**src/rtl/spr_pkg.sv**
```systemverilog
// spr_pkg: shared definitions for the multi-channel SPR red core.
//   DEF_DW / DEF_OW / DEF_GW / DEF_FRAC : default sample, output and gain widths
//   gain_idx()                          : is_edge one-hot -> 2-bit gain index
package spr_pkg;

  localparam int DEF_DW   = 12;
  localparam int DEF_OW   = 11;
  localparam int DEF_GW   = 14;
  localparam int DEF_FRAC = 8;

  // Edge flag [3] selects gain 0 ... flag [0] selects gain 3. Anything that
  // is not exactly one-hot falls back to gain 0.
  function automatic logic [1:0] gain_idx(input logic [3:0] is_edge);
    case (is_edge)
      4'b1000: gain_idx = 2'd0;
      4'b0100: gain_idx = 2'd1;
      4'b0010: gain_idx = 2'd2;
      4'b0001: gain_idx = 2'd3;
      default: gain_idx = 2'd0;
    endcase
  endfunction

endpackage

```
**src/rtl/spr_lane.sv**
```systemverilog
// spr_lane: two-stage datapath for one colour lane.
//   Stage 1 registers sum = prev + curr (DW+1 bits) and the selected gain.
//   Stage 2 produces either the quarter-average or sum*gain >> FRAC,
//   saturated to OW bits, plus a flag marking a saturated special output.
// Ports:
//   clk, rst_n      clock, asynchronous active-low reset
//   clr             synchronous pipeline clear (wins over en)
//   en              pipeline advance
//   prev, curr      input samples
//   gain, gain_sel  this lane's four gains and the stage-1 selection
//   special         stage-1 special flag (registered by the parent)
//   out, sat        stage-2 result and saturation flag
// Build option: SPR_ROUND_EN enables round-half-up on both paths.
module spr_lane
  import spr_pkg::*;
#(
  parameter int DW   = DEF_DW,
  parameter int OW   = DEF_OW,
  parameter int GW   = DEF_GW,
  parameter int FRAC = DEF_FRAC
) (
  input  logic            clk,
  input  logic            rst_n,
  input  logic            clr,
  input  logic            en,
  input  logic [DW-1:0]   prev,
  input  logic [DW-1:0]   curr,
  input  logic [4*GW-1:0] gain,
  input  logic [1:0]      gain_sel,
  input  logic            special,
  output logic [OW-1:0]   out,
  output logic            sat
);

  localparam int SW = DW + 1;   // lossless sum width
  localparam int PW = SW + GW;  // full product width
  localparam int QW = PW + 1;   // product plus headroom for the rounding add

  logic [SW-1:0] sum_q;
  logic [GW-1:0] gain_q;
  logic [PW-1:0] prod;
  logic [QW-1:0] q;
  logic          ovf;
  logic [OW-1:0] sp_out;
  logic [OW-1:0] avg_out;
`ifdef SPR_ROUND_EN
  localparam int AW = SW + 1;
  localparam logic [QW-1:0] HALF = QW'(1) << (FRAC - 1);
  logic [AW-1:0] avg;
`endif

  // NOTE: state registers use non-blocking assignments so every flop samples
  // the pre-edge value of its neighbours, independent of process order.
  always_ff @(posedge clk or negedge rst_n) begin
    if (!rst_n) begin
      sum_q  <= '0;
      gain_q <= '0;
    end else if (clr) begin
      sum_q  <= '0;
      gain_q <= '0;
    end else if (en) begin
      sum_q  <= SW'(prev) + SW'(curr);
      gain_q <= gain[int'(gain_sel)*GW +: GW];
    end
  end

  // NOTE: every variable in this block is assigned on every path, so no
  // latch can be inferred.
  always_comb begin
    prod = PW'(sum_q) * PW'(gain_q);
`ifdef SPR_ROUND_EN
    q       = ({1'b0, prod} + HALF) >> FRAC;
    avg     = ({1'b0, sum_q} + AW'(2)) >> 2;
    avg_out = ((avg >> OW) != '0) ? '1 : avg[OW-1:0];
`else
    q       = {1'b0, prod} >> FRAC;
    avg_out = OW'(sum_q >> 2);
`endif
    // Any set bit at or above OW overflows, not just bit OW itself.
    ovf    = (q >> OW) != '0;
    sp_out = ovf ? '1 : q[OW-1:0];
  end

  always_ff @(posedge clk or negedge rst_n) begin
    if (!rst_n) begin
      out <= '0;
      sat <= 1'b0;
    end else if (clr) begin
      out <= '0;
      sat <= 1'b0;
    end else if (en) begin
      out <= special ? sp_out : avg_out;
      sat <= special & ovf;
    end
  end

endmodule

```
**src/rtl/spr_core_mc.sv**
```systemverilog
// spr_core_mc: multi-channel SPR red core, NCH lanes in parallel.
//   Derives the special flag and gain index, runs the valid pipeline,
//   instantiates one spr_lane per channel and counts saturated lane outputs
//   per frame.
// Ports:
//   clk, rst_n            clock, asynchronous active-low reset
//   i_hs, i_vs            line/frame sync, low clears the pipeline; i_vs 1->0
//                         closes the frame statistics
//   en                    pipeline advance (0 holds everything)
//   i_valid               input pixel valid
//   spr_seperate_case     1: special from is_edge, 0: from is_original
//   is_original, is_edge  special / edge direction flags
//   gain                  NCH x 4 gains, lane c index k at [(c*4+k)*GW +: GW]
//   prev, curr            NCH input samples, lane c at [c*DW +: DW]
//   o_valid, core_out     2-cycle-latency result, lane c at [c*OW +: OW]
//   o_sat_frame           saturated lane outputs in the last completed frame
// Build option: SPR_ROUND_EN (handled inside spr_lane).
module spr_core_mc
  import spr_pkg::*;
#(
  parameter int NCH  = 3,
  parameter int DW   = DEF_DW,
  parameter int OW   = DEF_OW,
  parameter int GW   = DEF_GW,
  parameter int FRAC = DEF_FRAC,
  parameter int CW   = 16
) (
  input  logic                clk,
  input  logic                rst_n,
  input  logic                i_hs,
  input  logic                i_vs,
  input  logic                en,
  input  logic                i_valid,
  input  logic                spr_seperate_case,
  input  logic                is_original,
  input  logic [3:0]          is_edge,
  input  logic [NCH*4*GW-1:0] gain,
  input  logic [NCH*DW-1:0]   prev,
  input  logic [NCH*DW-1:0]   curr,
  output logic                o_valid,
  output logic [NCH*OW-1:0]   core_out,
  output logic [CW-1:0]       o_sat_frame
);

  localparam int PCW = $clog2(NCH + 1);

  logic           clr;
  logic           special;
  logic [1:0]     gain_sel;
  logic           v1;
  logic           sp1;
  logic [NCH-1:0] sat;
  logic [PCW-1:0] pop;
  logic [CW:0]    total;
  logic [CW-1:0]  cnt;
  logic [CW-1:0]  cnt_next;
  logic           vs_q;
  logic           frame_close;

  assign clr         = !i_hs || !i_vs;
  assign special     = spr_seperate_case ? |is_edge : is_original;
  assign gain_sel    = spr_seperate_case ? gain_idx(is_edge) : 2'd0;
  assign frame_close = vs_q && !i_vs;

  // Valid and special flag travel alongside the lane data; clear beats en.
  always_ff @(posedge clk or negedge rst_n) begin
    if (!rst_n) begin
      v1      <= 1'b0;
      sp1     <= 1'b0;
      o_valid <= 1'b0;
    end else if (clr) begin
      v1      <= 1'b0;
      sp1     <= 1'b0;
      o_valid <= 1'b0;
    end else if (en) begin
      v1      <= i_valid;
      sp1     <= special;
      o_valid <= v1;
    end
  end

  for (genvar c = 0; c < NCH; c++) begin : g_lane
    spr_lane #(
      .DW  (DW),
      .OW  (OW),
      .GW  (GW),
      .FRAC(FRAC)
    ) u_lane (
      .clk     (clk),
      .rst_n   (rst_n),
      .clr     (clr),
      .en      (en),
      .prev    (prev[c*DW +: DW]),
      .curr    (curr[c*DW +: DW]),
      .gain    (gain[c*4*GW +: 4*GW]),
      .gain_sel(gain_sel),
      .special (sp1),
      .out     (core_out[c*OW +: OW]),
      .sat     (sat[c])
    );
  end

  // Each registered stage-2 output is counted once, on the enabled edge that
  // retires it. The counter is deliberately untouched by the sync clear.
  always_comb begin
    pop = '0;
    for (int c = 0; c < NCH; c++) pop = pop + PCW'(sat[c]);
    total    = {1'b0, cnt} + ((en && o_valid) ? (CW+1)'(pop) : '0);
    cnt_next = total[CW] ? '1 : total[CW-1:0];
  end

  // The closing edge's own increment belongs to the frame being closed.
  always_ff @(posedge clk or negedge rst_n) begin
    if (!rst_n) begin
      vs_q        <= 1'b0;
      cnt         <= '0;
      o_sat_frame <= '0;
    end else begin
      vs_q <= i_vs;
      if (frame_close) begin
        o_sat_frame <= cnt_next;
        cnt         <= '0;
      end else begin
        cnt <= cnt_next;
      end
    end
  end

endmodule

```
**config.mk**
```make
export PLATFORM = asap7
export DESIGN_NAME = spr_core_mc
export DESIGN_NICKNAME = d
export VERILOG_FILES = /design/src/rtl/spr_pkg.sv /design/src/rtl/spr_lane.sv /design/src/rtl/spr_core_mc.sv
export SDC_FILE = /design/constraint.sdc
export NUM_CORES = 2
export LEC_CHECK = 0
export BUFFER_PORTS_ARGS = -buffer_cell BUFx2_ASAP7_75t_R
export CORE_AREA = 1 1 31.5 31.7
export CORNER = TC
export CTS_BUF_LIST = BUFx8_ASAP7_75t_R
export CTS_CLUSTER_SIZE = 10
export DETAILED_ROUTE_END_ITERATION = 8
export DIE_AREA = 0 0 32.5 32.7
export PLACE_DENSITY_LB_ADDON = 0.25
export RECOVER_POWER = 50
export SETUP_SLACK_MARGIN = 50.0
export SYNTH_ARGS = -nofsm -noshare
export SYNTH_HDL_FRONTEND = slang
export SYNTH_HIERARCHICAL = 1
export SYNTH_MINIMUM_KEEP_SIZE = 0
export SYNTH_SLANG_ARGS = --single-unit
```
**constraint.sdc**
```tcl
# times in ps, capacitances in fF
create_clock -name clk -period 1400 [get_ports clk]
set_clock_uncertainty 15 [all_clocks]
set_input_delay 210 -clock clk [delete_from_list [all_inputs] [get_ports clk]]
set_output_delay 210 -clock clk [all_outputs]
set_load 10 [all_outputs]
```
**asap7_excerpts/config.mk**
```make
# Excerpt of asap7/config.mk
# A value set with ?= is a default, which the design's own settings replace.
export DONT_USE_CELLS          = *x1p*_ASAP7* *xp*_ASAP7*
export DONT_USE_CELLS          += SDF* ICG*
export MIN_ROUTING_LAYER       ?= M2
export MIN_CLK_ROUTING_LAYER   ?= M4
export MAX_ROUTING_LAYER       ?= M7
```
**asap7_excerpts/tech.lef**
```lef
# Excerpt of asap7/lef/asap7_tech_1x_201209.lef
LAYER M1
  TYPE ROUTING ;
  DIRECTION VERTICAL ;
  PITCH 0.036 ;
  WIDTH 0.018 ;
END M1
LAYER M2
  TYPE ROUTING ;
  DIRECTION HORIZONTAL ;
  WIDTH 0.018 ;
  PITCH 0.045 0.036 ;
END M2
LAYER M3
  TYPE ROUTING ;
  DIRECTION VERTICAL ;
  PITCH 0.036 ;
  WIDTH 0.018 ;
END M3
LAYER M4
  TYPE ROUTING ;
  DIRECTION HORIZONTAL ;
  PITCH 0.048 ;
  WIDTH 0.024 ;
END M4
LAYER M5
  TYPE ROUTING ;
  DIRECTION VERTICAL ;
  PITCH 0.048 ;
  WIDTH 0.024 ;
END M5
LAYER M6
  TYPE ROUTING ;
  DIRECTION HORIZONTAL ;
  PITCH 0.064 ;
  WIDTH 0.032 ;
END M6
LAYER M7
  TYPE ROUTING ;
  DIRECTION VERTICAL ;
  PITCH 0.064 ;
  WIDTH 0.032 ;
  TYPE ROUTING ;
  DIRECTION VERTICAL ;
END M7
# Excerpt of asap7/lef/asap7sc7p5t_28_R_1x_220121a.lef
SITE asap7sc7p5t
  CLASS CORE ;
  SIZE 0.054 BY 0.270 ;
END asap7sc7p5t
```
**asap7_excerpts/setRC.tcl**
```tcl
# Excerpt of asap7/setRC.tcl
# kohm/um and fF/um, for estimates until the routed wires are extracted.
set_layer_rc -layer M2 -resistance 4.62311E-02 -capacitance 1.84542E-01
set_layer_rc -layer M3 -resistance 3.63251E-02 -capacitance 1.53955E-01
set_layer_rc -layer M4 -resistance 2.03083E-02 -capacitance 1.89434E-01
set_layer_rc -layer M5 -resistance 1.93005E-02 -capacitance 1.71593E-01
set_layer_rc -layer M6 -resistance 1.18619E-02 -capacitance 1.76146E-01
set_layer_rc -layer M7 -resistance 1.25311E-02 -capacitance 1.47030E-01
set_wire_rc -signal -resistance 3.23151E-02 -capacitance 1.73323E-01
set_wire_rc -clock -resistance 5.13971E-02 -capacitance 1.44549E-01
```
**asap7_excerpts/cells.lib**
```liberty
/* Parts of the Liberty data used for synthesis and timing (excerpt, values as in the source).
   Cells: for some kinds of gate, the type with the most total area after synthesis. Some cells of
   the worst setup path after layout are included. Delay tables are given for some arcs of that
   path, cut to the rows and columns near its slews and loads. Where several tables fit an arc's
   edges, the slowest sets its delay; tables that set no delay on this path are left out. All files
   have the units and conditions of the first. Other cells, attributes and tables are omitted. */
/* asap7/lib/NLDM/asap7sc7p5t_AO_RVT_TT_nldm_211120.lib.gz */
library (asap7sc7p5t_AO_RVT_TT_nldm_211120) {
  delay_model : table_lookup;
  capacitive_load_unit (1,ff);
  leakage_power_unit : "1pW";
  time_unit : "1ps";
  voltage_unit : "1V";
  input_threshold_pct_fall : 50;
  input_threshold_pct_rise : 50;
  nom_temperature : 25;
  nom_voltage : 0.7;
  output_threshold_pct_fall : 50;
  output_threshold_pct_rise : 50;
  slew_lower_threshold_pct_fall : 10;
  slew_lower_threshold_pct_rise : 10;
  slew_upper_threshold_pct_fall : 90;
  slew_upper_threshold_pct_rise : 90;
  operating_conditions (PVT_0P7V_25C) {
    process : 1;
    temperature : 25;
    voltage : 0.7;
  }
  lu_table_template (delay_template_7x7_x1) {
    variable_1 : input_net_transition;
    variable_2 : total_output_net_capacitance;
  }
  cell (AO221x1_ASAP7_75t_R) {
    area : 0.1458;
    pin (Y) {
      direction : output;
      function : "(A1 * A2) + (B1 * B2) + (C)";
      max_capacitance : 46.08;
      timing () {
        related_pin : "C";
        timing_sense : positive_unate;
        timing_type : combinational;
        when : "(A1 * !A2 * B1 * !B2)";
        cell_fall (delay_template_7x7_x1) {
          index_1 ("5, 10");
          index_2 ("0.72, 1.44, 2.88");
          values ( \
            "29.3357, 32.9187, 38.8571", \
            "30.5744, 34.1732, 40.1273" \
          );
        }
      }
    }
    pin (A1) {
      direction : input;
      capacitance : 0.47191;
      rise_capacitance : 0.464921;
      fall_capacitance : 0.47191;
    }
    pin (A2) {
      direction : input;
      capacitance : 0.437606;
      rise_capacitance : 0.435392;
      fall_capacitance : 0.437606;
    }
    pin (B1) {
      direction : input;
      capacitance : 0.517836;
      rise_capacitance : 0.517645;
      fall_capacitance : 0.517836;
    }
    pin (B2) {
      direction : input;
      capacitance : 0.484954;
      rise_capacitance : 0.484954;
      fall_capacitance : 0.479405;
    }
    pin (C) {
      direction : input;
      capacitance : 0.481658;
      rise_capacitance : 0.475252;
      fall_capacitance : 0.481658;
    }
  }
}
/* asap7/lib/NLDM/asap7sc7p5t_INVBUF_RVT_TT_nldm_220122.lib.gz */
library (asap7sc7p5t_INVBUF_RVT_TT_nldm_211120) {
  lu_table_template (delay_template_7x7_x1) {
    variable_1 : input_net_transition;
    variable_2 : total_output_net_capacitance;
  }
  cell (INVx1_ASAP7_75t_R) {
    area : 0.04374;
    pin (Y) {
      direction : output;
      function : "!A";
      max_capacitance : 46.08;
      timing () {
        related_pin : "A";
        timing_sense : negative_unate;
        timing_type : combinational;
        cell_fall (delay_template_7x7_x1) {
          index_1 ("10, 20, 40, 80");
          index_2 ("1.44, 2.88");
          values ( \
            "10.1596, 14.8368", \
            "13.3743, 18.4017", \
            "17.8226, 24.5832", \
            "23.7179, 33.1966" \
          );
        }
      }
    }
    pin (A) {
      direction : input;
      capacitance : 0.619928;
      rise_capacitance : 0.619928;
      fall_capacitance : 0.619647;
    }
  }
}
/* asap7/lib/NLDM/asap7sc7p5t_SEQ_RVT_TT_nldm_220123.lib */
library (asap7sc7p5t_SEQ_RVT_TT_nldm_220123) {
  cell (DFFASRHQNx1_ASAP7_75t_R) {
    area : 0.37908;
    leakage_power () {
      value : 288.555;
    }
    pin (QN) {
      direction : output;
      function : "IQN";
      max_capacitance : 46.08;
    }
    pin (CLK) {
      direction : input;
      capacitance : 0.462899;
      rise_capacitance : 0.462899;
      fall_capacitance : 0.461096;
    }
    pin (D) {
      direction : input;
      capacitance : 0.561679;
      rise_capacitance : 0.561679;
      fall_capacitance : 0.558755;
    }
    pin (RESETN) {
      direction : input;
      capacitance : 0.73979;
      rise_capacitance : 0.73979;
      fall_capacitance : 0.737324;
    }
    pin (SETN) {
      direction : input;
      capacitance : 1.07945;
      rise_capacitance : 1.07724;
      fall_capacitance : 1.07945;
    }
    ff (IQN,IQNN) {
      clear : "!SETN";
      clocked_on : "CLK";
      next_state : "!D";
      preset : "!RESETN";
    }
  }
}
/* asap7/lib/NLDM/asap7sc7p5t_SIMPLE_RVT_TT_nldm_211120.lib.gz */
library (asap7sc7p5t_SIMPLE_RVT_TT_nldm_211120) {
  lu_table_template (delay_template_7x7_x1) {
    variable_1 : input_net_transition;
    variable_2 : total_output_net_capacitance;
  }
  cell (FAx1_ASAP7_75t_R) {
    area : 0.20412;
    leakage_power () {
      value : 212.189;
    }
    pin (CON) {
      direction : output;
      function : "(!A * !B) + (!A * !CI) + (!B * !CI)";
      max_capacitance : 46.08;
      timing () {
        related_pin : "B";
        timing_sense : negative_unate;
        timing_type : combinational;
        when : "(!A * CI)";
        cell_rise (delay_template_7x7_x1) {
          index_1 ("20, 40, 80");
          index_2 ("0.72, 1.44, 2.88");
          values ( \
            "25.1712, 31.0582, 42.4856", \
            "31.3969, 37.3889, 48.8179", \
            "40.8673, 48.7859, 62.1696" \
          );
        }
      }
    }
    pin (SN) {
      direction : output;
      function : "(A * B * !CI) + (A * !B * CI) + (!A * B * CI) + (!A * !B * !CI)";
      max_capacitance : 46.08;
    }
    pin (A) {
      direction : input;
      capacitance : 1.82696;
      rise_capacitance : 1.82329;
      fall_capacitance : 1.82696;
    }
    pin (B) {
      direction : input;
      capacitance : 1.99671;
      rise_capacitance : 1.99586;
      fall_capacitance : 1.99671;
    }
    pin (CI) {
      direction : input;
      capacitance : 1.49446;
      rise_capacitance : 1.4923;
      fall_capacitance : 1.49446;
    }
  }
  cell (NOR2x1_ASAP7_75t_R) {
    area : 0.08748;
    leakage_power () {
      value : 82.0628;
    }
    pin (Y) {
      direction : output;
      function : "(!A * !B)";
      max_capacitance : 46.08;
    }
    pin (A) {
      direction : input;
      capacitance : 1.00136;
      rise_capacitance : 0.963743;
      fall_capacitance : 1.00136;
    }
    pin (B) {
      direction : input;
      capacitance : 1.01718;
      rise_capacitance : 1.01718;
      fall_capacitance : 1.01471;
    }
  }
  cell (XOR2x2_ASAP7_75t_R) {
    area : 0.16038;
    pin (Y) {
      direction : output;
      function : "(A * !B) + (!A * B)";
      max_capacitance : 92.16;
      timing () {
        related_pin : "B";
        timing_sense : negative_unate;
        timing_type : combinational;
        when : "A";
        cell_rise (delay_template_7x7_x1) {
          index_1 ("80, 160");
          index_2 ("2.88, 5.76");
          values ( \
            "55.7896, 62.2897", \
            "67.7605, 74.2719" \
          );
        }
      }
    }
    pin (A) {
      direction : input;
      capacitance : 0.920837;
      rise_capacitance : 0.839147;
      fall_capacitance : 0.920837;
    }
    pin (B) {
      direction : input;
      capacitance : 0.972031;
      rise_capacitance : 0.972031;
      fall_capacitance : 0.964337;
    }
  }
}
```
---- Word-level counts from Yosys, hierarchy flattened ----
Cells that the tools add are included.
word-level totals
  register bits ........................... 153
  input port bits ......................... 252
  output and inout bits ................... 50
  word-level logic and storage cells ...... 89
cells by class
  add/subtract/negate cells ............... 6
  multipliers ............................. 4
  equality and inequality tests ........... 3
  shift operators ......................... 3
  muxes and demuxes ....................... 42
  bitwise logic cells ..................... 3
  reduce and logical (&&, ||, !) cells .... 10
operators by type and width
  cell                 count
  $shiftx 56x32->14    3
  $mux 11              12
  $mux 14              6
  $reduce_bool 28->1   3
  $mul 13x14->27       3
  $mux 13              6
  $add 12x12->13       3
  $mux 16              2
  $add 16x2->17        1
  $mux 1               13
  $pmux 2 s3           1
  $mul 2x3->5 const B  1
  $eq 4x1->1 const B   1
  $eq 4x2->1 const B   1
  $eq 4x3->1 const B   1
  $mux 2               2
  $reduce_or 4->1      1
  $and 1x1->1          3
  $add 1x1->2          1
  $add 2x1->2          1
  $logic_and 1x1->1    2
  $logic_not 1->1      2
  $reduce_bool 2->1    1
  $logic_or 1x1->1     1

---- Depth between registers and ports, before layout ----
  word-level depth ........................ 7
  depth in mapped cells ................... 25
  gate-level depth less buffers ........... 23

---- Modules after synthesis ----
The synthesis kept the hierarchy.
modules (own cells, without submodules)
  module                            instances  cells an instance  area each (sq um)
  spr_lane at g_lane[1].u_lane ...  2          1184               129.470
  spr_lane at g_lane[0].u_lane      1          1154               127.619
  spr_core_mc                       1          184                27.804

---- Worst setup path before layout ----
OpenSTA, ideal clock, no wires.
  kind .................................... register -> register
  start point ............................. register g_lane[1].u_lane.sum_q[10]
  end point ............................... register g_lane[1].u_lane.out[10]
  library setup time ...................... 8.4 ps
  arrival time ............................ 872.5 ps
  required time ........................... 1376.6 ps
  path slack .............................. 504.2 ps
  stages on the path, launching flop included .. 24
  clock period less this slack ............ 895.8 ps
  path through ............................ DFFASRHQNx1 > BUFx2 > BUFx2 > OR2x2 > FAx1 > FAx1 > INVx1 > FAx1 > INVx1 > FAx1 > INVx1 > FAx1 > XOR2x2 > NAND2x1 > NOR2x1 > AND4x1 > AND3x1 > INVx1 > AO21x1 > OA211x2 > OR3x1 > OR5x1 > BUFx3 > OA21x2
between the ends
  cells in the longest elaborated chain, start to end .. 6
RTL lines
  element                 RTL line        text
  from (decl)             spr_lane.sv:39  logic [SW-1:0] sum_q;
  from (signal assigned)  spr_lane.sv:62  sum_q <= SW'(prev) + SW'(curr);
  $mul 13x14->27 *        spr_lane.sv:70  prod = PW'(sum_q) * PW'(gain_q);
  $reduce_bool 28->1      spr_lane.sv:80  ovf = (q >> OW) != '0;
  $mux 11 *               spr_lane.sv:81  sp_out = ovf ? '1 : q[OW-1:0];
  $mux 11 *               spr_lane.sv:92  out <= special ? sp_out : avg_out;
  $mux 11 *               spr_lane.sv:91  end else if (en) begin
  $mux 11 *               spr_lane.sv:88  end else if (clr) begin
  to (signal assigned)    spr_lane.sv:92
  to (decl)               spr_lane.sv:31  output logic [OW-1:0] out,
Mark *: on every way between the ends. The rest lies on a longest branch, timed or not. The select of a mux whose other input is x is not followed.
A chain may end at the register's enable or synchronous reset.

---- Final worst setup path ----
  start point ............................. register g_lane[2].u_lane.sum_q[11]
  end point ............................... register g_lane[2].u_lane.sat
between the ends
  cells in the longest elaborated chain, start to end .. 5
RTL lines
  element                 RTL line        text
  from (decl)             spr_lane.sv:39
  from (signal assigned)  spr_lane.sv:62
  $mul 13x14->27          spr_lane.sv:70
  $reduce_bool 28->1      spr_lane.sv:80
  $and 1x1->1             spr_lane.sv:93  sat <= special & ovf;
  $mux 1                  spr_lane.sv:91
  $mux 1                  spr_lane.sv:88
  to (signal assigned)    spr_lane.sv:93
  to (decl)               spr_lane.sv:32  output logic sat
Every way passes these cells. The select of a mux whose other input is x is not followed.

---- Use of the excerpt's cells after synthesis ----
instances and area
  cell type                      count  area (sq um)
  FAx1                           395    80.627
  DFFASRHQNx1                    153    57.999
  NOR2x1                         529    46.277
  INVx1                          867    37.923
  XOR2x2                         111    17.802
  AO221x1                        10     1.458
  types not in the excerpt (39)  1641   172.277
  total                          3706   414.364

---- Worst setup path after layout, arc by arc ----
Extracted parasitics: loads include the wires, and delays are computed at the effective capacitance, not at the whole load.
start of the path
  kind .................................... register -> register
  clock arrival at the launching flip-flop .. 72.9 ps
arcs
  cell type    arc      transitions  wire delay to the input (ps)  input transition (ps)  fanout  load (fF)  cell delay (ps)  arrival at the output (ps)
  DFFASRHQNx1  CLK->QN  rise->rise   0.0                           20.1                   21      21.66      145.6            218.5
  OR2x2        A->Y     rise->rise   7.4                           211.0                  1       1.56       54.5             280.4
  FAx1         CI->SN   rise->fall   0.1                           17.1                   1       1.89       62.2             342.7
  FAx1         A->SN    fall->fall   0.1                           60.1                   1       0.83       53.4             396.2
  INVx1        A->Y     fall->rise   0.1                           34.8                   1       2.03       22.1             418.5
  FAx1         B->CON   rise->fall   0.1                           26.7                   1       0.79       22.8             441.4
  FAx1         CON->SN  fall->rise   0.0                           25.6                   1       0.74       18.1             459.4
  INVx1        A->Y     rise->fall   0.0                           36.3                   1       2.05       19.6             479.1
  FAx1         B->CON   fall->rise   0.1                           22.7                   3       2.45       39.9             519.1
  FAx1         CON->SN  rise->fall   0.0                           61.4                   1       0.65       20.7             539.7
  INVx1        A->Y     fall->rise   0.0                           25.3                   1       1.87       18.6             558.3
  FAx1         A->SN    rise->fall   0.1                           22.9                   4       3.94       102.2            660.6
  XOR2x2       B->Y     fall->rise   0.4                           118.1                  4       4.07       64.0             725.0
  NAND2x1      B->Y     rise->fall   0.2                           26.1                   6       4.51       24.1             749.4
  OA21x2       A1->Y    fall->fall   0.2                           34.7                   4       2.96       34.6             784.2
  OA33x2       B1->Y    fall->fall   0.1                           17.0                   1       0.90       37.9             822.3
  OA21x2       A2->Y    fall->fall   0.1                           14.7                   3       2.56       29.2             851.6
  AND3x1       C->Y     fall->fall   0.2                           15.3                   1       0.72       18.9             870.7
  AO21x1       B->Y     fall->fall   0.1                           8.7                    1       0.63       21.3             892.1
  AO21x1       B->Y     fall->fall   0.0                           9.2                    1       0.71       21.8             913.9
  AO221x1      C->Y     fall->fall   0.1                           9.7                    1       0.57       29.7             943.7
  OR5x1        A->Y     fall->fall   0.0                           10.9                   12      9.50       72.9             1016.7
  AO32x1       B1->Y    fall->fall   3.7                           81.7                   1       0.71       49.2             1069.5
end of the path
  arrival time ............................ 1069.6 ps
  required time ........................... 1450.1 ps
  path slack .............................. 380.6 ps

==> impl_metrics.env <==
export IMPL_status="finished, violations left"
export IMPL_violations="max-slew violations"
export IMPL_grt_pass1_vias=27700
export IMPL_synth_cells=3706
export IMPL_slew_headroom=-0.2802
export IMPL_multi_input_area_sq_um=301.4
export IMPL_core_area_sq_um=929.2
export IMPL_postCtsSetupBuffers=0
export IMPL_num_rows=113
export IMPL_syn_to_final_growth_pct=6.421
export IMPL_regArea_sq_um=58.00
export IMPL_synth_top_area_cell="FAx1"
export IMPL_crit_buf_inv=3
export IMPL_drt_m2_wl_um=3597
export IMPL_fmax_mhz=980.9
export IMPL_drc=0
export IMPL_ys_flop_type="DFFASRHQNx1"
export IMPL_nets=4613
export IMPL_netlist_area_sq_um=414.4
export IMPL_drv_slew=69
export IMPL_tns_ps=0
export IMPL_cts_buffer_depth=2
export IMPL_path_clk_slew_ps=20
export IMPL_p_total_w=0.0003436
export IMPL_gr_total_overflow=0
export IMPL_drt_iter0_drc=979
export IMPL_synth_top_area_share=0.1946
export IMPL_postCtsHoldBufs=0
export IMPL_path_class="reg -> reg"
export IMPL_cts_root_buf="BUFx8"
export IMPL_fillers=5186
export IMPL_cts_sinks=153
export IMPL_htreeDepth=4
export IMPL_cts_tree="done"
export IMPL_synth_avg_cell_area_sq_um=0.1118
export IMPL_p_leak_nw=387.4
export IMPL_m3_length_um=4566
export IMPL_ys_warn_count=35
export IMPL_first_pass_iters=4
export IMPL_cp_start_kind="register"
export IMPL_yosysSeqAreaShare=0.1400
export IMPL_drive_gt1_frac=0.2930
export IMPL_rsz0062_at_grt="no"
export IMPL_dieArea_sq_mm=0.001063
export IMPL_yosys_register_bits=153
export IMPL_max_cap_violations=0
export IMPL_path_common_cell="FAx1"
export IMPL_grt_pass1_wl_um=14840
export IMPL_gp_congestion=0.6008
export IMPL_cts_buffers=17
export IMPL_grt_use_total=0.1080
export IMPL_crit_arrival_ps=1070
export IMPL_wl_m4_um=1018
export IMPL_finalWirelength_um=9417
export IMPL_place_hpwl_um=7571
export IMPL_period_minus_slack_ps=1019
export IMPL_ios=302
export IMPL_fin_util=0.4746
export IMPL_hold_path_class="reg -> reg"
export IMPL_irDropWorstVdd_mv=0.6614
export IMPL_diodes=0
export IMPL_clk_latency_ps=75
export IMPL_initial_core_util=0.4459
export IMPL_path_max_fanout=21
export IMPL_post_cts_resized=0
export IMPL_tightestPinTransition_ps=409.7
export IMPL_portBuffers=301
export IMPL_post_place_cells=4230
export IMPL_hold_worst_slack_ps=40.73
export IMPL_viasPerCell=7.022
export IMPL_synthTopCellsByArea="FAx1 19%, DFFASRHQNx1 14%, NOR2x1 11%"
export IMPL_via_count=29930
export IMPL_setup_violations_final=0
export IMPL_cpMaxStageDelayCell="DFFASRHQNx1"
export IMPL_synth_cell_type_count=45
export IMPL_crit_path_end_kind="register"
export IMPL_cp_top_family="adder cells"
export IMPL_crit_chain="OR2x2 > FAx1 > FAx1 > INVx1 > FAx1 > INVx1 > FAx1 > INVx1 > FAx1 > XOR2x2 > NAND2x1 > OA21x2 > OA33x2 > OA21x2 > AND3x1 > AO21x1 > AO21x1 > AO221x1 > OR5x1 > AO32x1"
export IMPL_synthArstFlopShare=1.000
export IMPL_required_ps=1450
export IMPL_grt_start_max_net_pins=70
export IMPL_wire_per_inst_um=2.210
export IMPL_finalNonFillerCells=4262
export IMPL_die_w_um=32.50
export IMPL_powerDensity_mw_per_mm2=779.2
export IMPL_die_height_um=32.70
export IMPL_ant_nets=0
export IMPL_fin_crit_sh=0.7282
export IMPL_hold_viol_final=0
export IMPL_slowest_delay_ps=146
## path summary, 6_finish.rpt
| check | depth (start not counted) | slack (ps) | startpoint | to |
|---|---|---|---|---|
| setup / recovery | 20 | 381 | g_lane[2].u_lane/sum_q[11]$_DFFE_PN0P_ | g_lane[2].u_lane/sat$_DFFE_PN0P_ |
| hold / removal | 1 | 41 | g_lane[0].u_lane/sat$_DFFE_PN0P_ | g_lane[0].u_lane/sat$_DFFE_PN0P_ |
| setup reg to reg | 20 | 381 | g_lane[2].u_lane/sum_q[11]$_DFFE_PN0P_ | g_lane[2].u_lane/sat$_DFFE_PN0P_ |
| hold reg to reg | 1 | 41 | g_lane[0].u_lane/sat$_DFFE_PN0P_ | g_lane[0].u_lane/sat$_DFFE_PN0P_ |
| max in group asynchronous | 2 | 954 | rst_n | g_lane[2].u_lane/out[8]$_DFFE_PN0P_ |
| min in group asynchronous | 1 | 158 | rst_n | o_sat_frame[3]$_DFFE_PN0P_ |
## area by class of cell
cell class / instances / area share
clock inverters: 15 / 0.006414
well taps: 283 / 0.01871
repair buffers: 312 / 0.05184
inverters: 867 / 0.08600
tie cells: 153 / 0.01518
clock buffers: 17 / 0.006745
multi-input cells: 2462 / 0.6836
flip-flops and latches: 153 / 0.1315
## Yosys cell counts (14+ instances only)
cell type    instances
AND2x2              55
AND3x1              36
AO21x1              95
AO22x1              14
AOI21x1             34
BUFx2              202
DFFASRHQNx1        153
FAx1               395
INVx1              867
MAJx2               93
NAND2x1            194
NOR2x1             529
OA211x2            178
OA21x2              94
OAI21x1             81
OR2x2              139
OR3x1              126
OR4x1               34
XNOR2x2            122
XOR2x2             111
## kinds of logic after synthesis
kind of cell | after synthesis | synth area share
simple gates | 1163 | 0.2521
buf+inv | 1087 | 0.1321
compound gates | 567 | 0.1565
fa+ha+maj | 488 | 0.2240
xor+xnor | 244 | 0.09483
flops | 153 | 0.1400
other cells | 4 | 0.0004222
## routing by layer
metal | global-route usage | vias up
M6 | 0 | 0
M3 | 0.2110 | 1753
M5 | 0.02055 | 2
M4 | 0.03199 | 205
M2 | 0.2648 | 17080
M1 | - | 10890
M7 | 0 | -
## stage by stage
step | instance area, sq um | setup WS (ps)
3_5_place_dp | 435.3 | 385.9
6_report | 441.0 | 380.6
4_1_cts | 441.1 | 381.1
3_3_place_gp | 435.3 | 395.3
2_1_floorplan | 420.9 | 504.2
5_1_grt | 441.0 | 343.4
## sequential cells by signal, summed over array words and instances, names as in the netlist
register / count
o_sat_frame: 16
cnt: 16
g_lane.u_lane/out: 33
g_lane.u_lane/gain_q: 42
sp1: 1
g_lane.u_lane/sat: 3
vs_q: 1
o_valid: 1
v1: 1
g_lane.u_lane/sum_q: 39
## layout by cell type (no fill, tap or decap), types with 5 or more instances in the layout
cell / count
AO21x1: 95
NOR3x1: 8
TIEHIx1: 153
XNOR2x1: 11
NAND2x1: 194
OR3x1: 126
AND3x1: 36
AO32x1: 13
OA21x2: 94
MAJx2: 93
OR5x1: 12
AO221x1: 10
AOI21x1: 34
OR4x1: 34
DFFASRHQNx1: 153
OR2x2: 139
OA22x2: 5
OA33x2: 6
AND2x2: 55
AO22x1: 14
XNOR2x2: 122
NAND3x1: 7
BUFx8: 17
AND5x1: 5
OA211x2: 178
FAx1: 395
AND4x1: 11
NOR2x1: 529
OAI22x1: 13
INVx1: 868
AOI22x1: 7
OAI21x1: 81
BUFx2: 304
BUFx3: 8
XOR2x2: 111
## worst register-to-register path: stages, from the launching register on
cell and delay, ps:
DFFASRHQNx1 146, OR2x2 62, FAx1 62, FAx1 54
INVx1 22, FAx1 41, INVx1 20, FAx1 61
INVx1 19, FAx1 102, XOR2x2 64, NAND2x1 24
OA21x2 35, OA33x2 38, OA21x2 29, AND3x1 19
AO21x1 21, AO21x1 22, AO221x1 30, OR5x1 73
AO32x1 53
## power breakdown
part	switching (W)	internal [W]
Combinational	0.0000711	0.0000536
Clock	0.0000618	0.0000480
Sequential	0.0000249	0.0000839
Note: power is estimated with default switching activity, not from simulation.
